$ cat src/rtl/reg_bank_writeback_pkg.sv
// Shared datapath constants for the register bank and the writeback select mux.
// The stack-pointer reset constant is defined once here and used by both.
package reg_bank_writeback_pkg;

    localparam int REG_IDX_W = 5;
    localparam int DATA_W    = 32;
    localparam int SP_INDEX  = 29;

    // The writeback mux drives this same constant when its select is WB_SEL_CONST.
    localparam logic [DATA_W-1:0] SP_RESET     = 32'd227;
    localparam logic [3:0]        WB_SEL_CONST = 4'b0010;

    // Architectural register names. The control unit uses RA as the jal link target.
    typedef enum logic [REG_IDX_W-1:0] {
        ZERO = 5'd0,
        SP   = 5'd29,
        RA   = 5'd31
    } reg_name_e;

    function automatic logic [DATA_W-1:0] reset_value(input int unsigned idx,
                                                      input int unsigned sp_idx,
                                                      input logic [DATA_W-1:0] sp_val);
        return (idx == sp_idx) ? sp_val : '0;
    endfunction

endpackage

$ cat src/rtl/reg_bank_writeback.sv
// Multicycle MIPS general-purpose register bank: one synchronous write port and
// two combinational read ports. Register 0 reads as zero; SP resets to SP_RESET.
module reg_bank_writeback
    import reg_bank_writeback_pkg::*;
#(
    parameter int                NUM_REGS = 32,
    parameter int                SP_INDEX = reg_bank_writeback_pkg::SP_INDEX,
    parameter logic [DATA_W-1:0] SP_RESET = reg_bank_writeback_pkg::SP_RESET
) (
    input  logic                 clk,
    input  logic                 reset,
    input  logic                 reg_write,
    input  logic [REG_IDX_W-1:0] write_reg,
    input  logic [DATA_W-1:0]    write_data,
    input  logic [REG_IDX_W-1:0] read_reg1,
    input  logic [REG_IDX_W-1:0] read_reg2,
    output logic [DATA_W-1:0]    read_data1,
    output logic [DATA_W-1:0]    read_data2
);

    logic [DATA_W-1:0] w_regs [NUM_REGS];

    for (genvar g = 0; g < NUM_REGS; g++) begin : g_reg
        if (g == 0) begin : g_zero
            // No storage for register 0, so no write can ever make it nonzero.
            assign w_regs[g] = '0;
        end else begin : g_flop
            logic [DATA_W-1:0] r_q;
            logic              w_we;

            assign w_we = reg_write && (write_reg == REG_IDX_W'(g));

            always_ff @(posedge clk) begin
                if (reset) begin
                    r_q <= reset_value(g, SP_INDEX, SP_RESET);
                end else if (w_we) begin
                    r_q <= write_data;
                end
            end

            assign w_regs[g] = r_q;
        end
    end

    // Reads come straight from storage: a same-cycle write is visible only after the edge.
    assign read_data1 = w_regs[read_reg1];
    assign read_data2 = w_regs[read_reg2];

endmodule

$ cat config.mk
export PLATFORM = asap7
export DESIGN_NAME = reg_bank_writeback
export DESIGN_NICKNAME = d
export VERILOG_FILES = /design/src/rtl/reg_bank_writeback_pkg.sv /design/src/rtl/reg_bank_writeback.sv
export SDC_FILE = /design/constraint.sdc
export NUM_CORES = 2
export LEC_CHECK = 0
export BUFFER_PORTS_ARGS = -buffer_cell BUFx2_ASAP7_75t_R
export CAP_MARGIN = 25
export CORE_MARGIN = 0.75
export CORE_UTILIZATION = 30
export CORNER = TC
export CTS_BUF_LIST = BUFx8_ASAP7_75t_R
export DETAILED_ROUTE_END_ITERATION = 16
export GPL_ROUTABILITY_DRIVEN = 0
export PLACE_DENSITY_LB_ADDON = 0.1
export SLEW_MARGIN = 20
export SYNTH_ARGS = -nofsm -noshare
export SYNTH_HDL_FRONTEND = slang
export SYNTH_SLANG_ARGS = --single-unit
$ cat constraint.sdc
# times in ps, capacitances in fF
create_clock -name clk -period 480 [get_ports clk]
set_input_delay 24 -clock clk [delete_from_list [all_inputs] [get_ports clk]]
set_output_delay 24 -clock clk [all_outputs]
set_load 0.5 [all_outputs]
---- Yosys cells after proc, flatten, opt, wreduce, memory -nomap -nowiden ----
Index checks and enable logic that the tools add are counted.
storage, ports and cells
  register bits after elaboration ......... 992
  bits in latches ......................... 0
  memory bits (writable) .................. 0
  bits in read-only memories .............. 0
  input bits .............................. 50
  output and inout port bits .............. 64
  logic and storage cells ................. 103
  memories ................................ 0
cells by class
  add/subtract/negate cells ............... 0
  $mul .................................... 0
  divide/modulo/power cells ............... 0
  magnitude comparators ................... 2
  equal/unequal tests ..................... 31
  shift operators ......................... 0
  muxes and demuxes ....................... 6
  bitwise logic cells ..................... 2
  reduce and logical (&&, ||, !) cells .... 31
operators with widths
  kind                number
  $bmux 32 s5         2
  $mux 32             4
  $eq 5x5->1 const B  16
  $eq 5x4->1 const B  8
  $logic_and 1x1->1   31
  $eq 5x3->1 const B  4
  $ge 6x6->1 const B  2
  $not 5->6           2
  $eq 5x2->1 const B  2
  $eq 5x1->1 const B  1

---- Longest topological paths before layout ----
  depth in word-level cells ............... 4
  mapped depth ............................ 9
  gate-level depth less buffers ........... 5

---- Worst setup path after synthesis ----
Ideal clock, no wire load.
  path type ............................... in2out
  start point ............................. in read_reg1[1]
  end point ............................... out read_data1[10]
  data arrival time ....................... 220.0 ps
  data required time ...................... 456.0 ps
  path slack .............................. 236.0 ps
  cell stages on the path ................. 8
  cell sequence ........................... BUFx3 > BUFx3 > BUFx2 > NAND2x1 > OA211x2 > OAI21x1 > AOI221x1 > AO31x2
between the ends
  cells in the longest elaborated chain, start to end .. 4
RTL lines
  item                                         line                      text
  from (decl)                                  reg_bank_writeback.sv:15  input logic [REG_IDX_W-1:0] read_reg1,
  $not 5->6 (not written as such)              reg_bank_writeback.sv:46  assign read_data1 = w_regs[read_reg1];
  $bmux 32 s5                                  reg_bank_writeback.sv:46
  $mux 32 (not written as such) (2 in series)  reg_bank_writeback.sv:46
  to (decl)                                    reg_bank_writeback.sv:17  output logic [DATA_W-1:0] read_data1,
Every way passes these cells. The select of a mux whose other input is x is not followed.

---- Worst setup path in the final report ----
  start point ............................. in read_reg1[1]
  end point ............................... out read_data1[16]
Same word-level chain as after synthesis.

==> results.py <==
metrics = {
    "global_routing": {
        "grt_pass1_vias": 59310,
        "grt_pass1_wl_mm": 45.46,
        "grt.overflow.total": 0,
        "grtUsagem2_pct": 30.36,
        "globalRouteTotalUtil_pct": 12.63,
        "global_route.usage.m3_pct": 26.18,
        "grt_busiest_layer": "M2",
        "grt_start_max_net_pins": 111,
        "global_route.usage.m4_pct": 2.638,
    },
    "timing": {
        "tightest_slew_margin_relative_to_the_limit_pct": 22.96,
        "slew_viol_final": 0,
        "timing.final.hold_violations": 0,
        "timing.final.setup_violations": 0,
        "layout_worst_path_cycle_share_pct": 93.86,
        "max_freq_mhz": 2220,
        "worst_pin_slew_ps": 246.5,
        "setup_repair_after_global_routing_missed_its_margin": "no",
        "setup_total_negative_slack_ps": 0,
        "layout_min_cycle_time_ps": 450.6,
        "clock-skew-final_ps": 0,
        "setup_ws_ps": 29.45,
    },
    "cts": {
        "max-clock-path-buffers": 4,
        "latest_clock_arrival_within_the_worst_skew_pair_ps": 122,
        "htree_levels": 4,
        "cts_post_setup_buffers_inserted": 0,
        "numClockSinks": 992,
        "clkSlewWorstSetupHoldPaths_ps": 14,
        "cts-buffers-inserted": 148,
        "cts.root.buffer_cell": "BUFx8_ASAP7_75t_R",
        "cts_tree": "built",
    },
    "worst_setup_path": {
        "worst_path_largest_cell_delay_ps": 78,
        "rr_startpoint": "g_reg[29].g_flop.r_q[0]",
        "cp.arrival_ps": 427,
        "timing.rr.end": "g_reg[29].g_flop.r_q[0]",
        "critical_path.max_fanout": 29,
        "path_class": "primary input to output port",
        "crit_required_ps": 456,
        "crit_slowest_cell": "INVx3_ASAP7_75t_R",
        "critical_path.cell_chain": "BUFx4 > INVx3 > AND2x2 > BUFx3 > OA211x2 > OR4x1 > AO31x2 > BUFx2",
        "worstSetupEndpointType": "output port",
        "timing.reg2reg.worst_path_depth": 3,
        "worst_setup_path_start_kind": "primary input",
        "r2r_setup_slack_ps": 336,
    },
    "place": {
        "dp.final_hpwl_mm": 19.72,
        "input_output_buffers": 113,
        "place_inst": 7153,
        "place_worst_setup_slack_ps": 37.30,
    },
    "yosys": {
        "synth.lib_cells_used.distinct": 27,
        "post_synth.cell_area_avg_um2": 0.1247,
        "synth.cells.most_frequent": "OA211x2_ASAP7_75t_R (1766), NAND2x1_ASAP7_75t_R (1409), DFFHQNx1_ASAP7_75t_R (992), BUFx2_ASAP7_75t_R (691), AO21x1_ASAP7_75t_R (569)",
        "post_synth_main_area_contributors": "DFFHQNx1_ASAP7_75t_R (33%), OA211x2_ASAP7_75t_R (23%), NAND2x1_ASAP7_75t_R (14%)",
        "synthCells": 7045,
        "yosysMostFrequentCell": "OA211x2_ASAP7_75t_R",
        "synth_largest_area_cell": "DFFHQNx1_ASAP7_75t_R",
        "synth_sequential_area_ratio_pct": 32.93,
        "mappedNetlistArea_um2": 878.5,
        "fraction_of_synthesis_flops_using_an_asynchronous_set_or_reset_pin_pct": 0,
        "net_count_after_synthesis": 7095,
        "yosys_warnings": 1,
        "synth_top_cell_area_share_pct": 32.93,
        "synth_flop_cell": "DFFHQNx1_ASAP7_75t_R",
        "synth-seq-cells": 992,
    },
    "detailed_routing": {
        "num_vias": 72700,
        "finalWirelength_mm": 34.11,
        "routed_via_density": 9.676,
        "detailedRoute.firstPassIterationCount": 5,
        "avgRoutedWirePerCell_um": 4.540,
        "drt_iter0_drc": 2027,
        "route.antenna.remaining_nets": 0,
        "dr_drc_count": 0,
    },
    "finish": {
        "finalCoreUtilization_pct": 31.17,
        "synth_to_final_area_change_pct": 3.573,
        "top_register": "g.g_flop.r_q",
        "post_layout_nonfiller_instances": 7513,
        "largest_register_ffs": 992,
        "nFillCells": 13580,
        "number_of_diodes_added_for_antenna_fixing": 0,
        "number_of_nets_at_the_end_of_the_flow": 6862,
        "fraction_of_final_layout_cells_sized_beyond_drive_strength_1_pct": 40.99,
        "biggestRegsByFlops": "g.g_flop.r_q (992)",
    },
    "floorplan": {
        "die_area_um2": 3093,
        "num_io_pins": 114,
        "die_h_um": 55.61,
        "placeableCoreArea_um2": 2919,
        "fp-row-count": 200,
        "initial_core_util_pct": 30.10,
        "die_width_um": 55.61,
    },
    "power": {
        "static-leakage-power_nw": 857.8,
        "powerDensity_nw_per_um2": 6338,
        "worst_ir_drop_vdd_mv": 1.941,
    },
    "run": {
        "number_of_violations_of_the_max_capacitance_limit": 0,
    },
    "worst_hold_path": {
        "worst_hold_path.endpoint": "g_reg[15].g_flop.r_q[26]",
        "holdPathStages": 4,
        "worstHoldStart": "write_data[26]",
        "hold_path_class": "primary input to flip-flop",
    },
    "status": {
        "run_status": "finished clean",
    },
}
==> cell families after synthesis <==
logic type	after synthesis	synth area share, %
simple gates	1819	18.42
compound gates	2850	38.28
buf+inv	1384	10.38
flops	992	32.93
==> worst max-delay path, delay by kind of cell <==
family / cells / cell delay (ps)
AO/OA/AOI/OAI: 2 / 84
buffers and inverters: 4 / 178
AND/OR/NAND/NOR: 2 / 95
==> placed cells by master, fill, tap and decap left out, types with 4 or more instances in the layout <==
cell type | synthesis | routed
AO21x1_ASAP7_75t_R | 569 | 569
INVx2_ASAP7_75t_R | 2 | 15
NAND2x2_ASAP7_75t_R | 8 | 8
OA21x2_ASAP7_75t_R | 153 | 153
AND2x2_ASAP7_75t_R | 92 | 91
AND3x1_ASAP7_75t_R | 64 | 64
OR5x1_ASAP7_75t_R | 5 | 5
INVx4_ASAP7_75t_R | 0 | 4
OA221x2_ASAP7_75t_R | 53 | 53
AND4x1_ASAP7_75t_R | 6 | 6
OR2x2_ASAP7_75t_R | 7 | 7
AO221x1_ASAP7_75t_R | 22 | 22
NOR2x1_ASAP7_75t_R | 97 | 97
BUFx3_ASAP7_75t_R | 93 | 162
AOI211x1_ASAP7_75t_R | 64 | 64
OAI21x1_ASAP7_75t_R | 106 | 106
BUFx2_ASAP7_75t_R | 691 | 211
OR4x1_ASAP7_75t_R | 130 | 130
INVx3_ASAP7_75t_R | 0 | 9
AOI221x1_ASAP7_75t_R | 53 | 53
INVx1_ASAP7_75t_R | 528 | 561
BUFx8_ASAP7_75t_R | 0 | 191
BUFx4_ASAP7_75t_R | 0 | 4
BUFx10_ASAP7_75t_R | 0 | 13
OA211x2_ASAP7_75t_R | 1766 | 1766
DFFHQNx1_ASAP7_75t_R | 992 | 992
NAND2x1_ASAP7_75t_R | 1409 | 1409
BUFx6f_ASAP7_75t_R | 19 | 75
AO31x2_ASAP7_75t_R | 64 | 64
==> power by group <==
part	leakage [nW]	internal, mW	switching [mW]
registers	217	2.51	0.0262
logic	593	0.333	0.533
clock network	47.4	1.35	1.01
==> cell type report <==
class                   count  area [um^2]  area share [%]
clock buffers             189        33.07           3.634
clock inverters            60        3.062          0.3365
inverters                 530        23.46           2.578
multi-input cells        4669        498.1           54.74
flip-flops and latches    992        289.3           31.79
well taps                 602        17.55           1.929
repair buffers            471        45.36           4.985
==> metal layers <==
| metal | up-vias | wire length [um] | part of all wire, % |
|---|---|---|---|
| M4 | 432 | 2572 | 7.5 |
| M5 | 2 | 755 | 2.2 |
| M7 | - | 0 | 0 |
| M3 | 4403 | 16710 | 49 |
| M6 | 0 | 0 | 0 |
| M2 | 43130 | 14070 | 41 |
| M1 | 24730 | - | - |
==> stage by stage <==
| step | power, mW | hold WS [ps] | instance area (um^2) |
|---|---|---|---|
| after floorplan | 3.270 | 29.73 | 878.5 |
| after global placement | 3.451 | 76.33 | 864.8 |
| after detailed placement | 3.450 | 76.72 | 864.8 |
| final | 5.767 | 16.79 | 909.9 |
| after CTS | 5.786 | 0.08110 | 908.8 |
| after global routing | 5.921 | 7.484 | 909.9 |
==> timing repair <==
item                                   in CTS  in global routing
endpoints found under the hold margin     992                  0
hold buffers                              108                  0
setup endpoints to repair                   0                  2
gates resized for setup                     0                  1
==> worst max-delay path by stage <==
stage                       from              to  slack, ps  depth (start not counted)
floorplan           read_reg1[1]  read_data1[10]        236                          8
global placement    read_reg1[1]  read_data1[30]         29                          7
detailed placement  read_reg1[1]  read_data1[30]         37                          7
CTS                 read_reg1[1]  read_data1[30]         36                          7
global route        read_reg1[1]  read_data1[16]         18                          8
finish              read_reg1[1]  read_data1[16]         29                          8
Power figures use the tool's default switching activity.
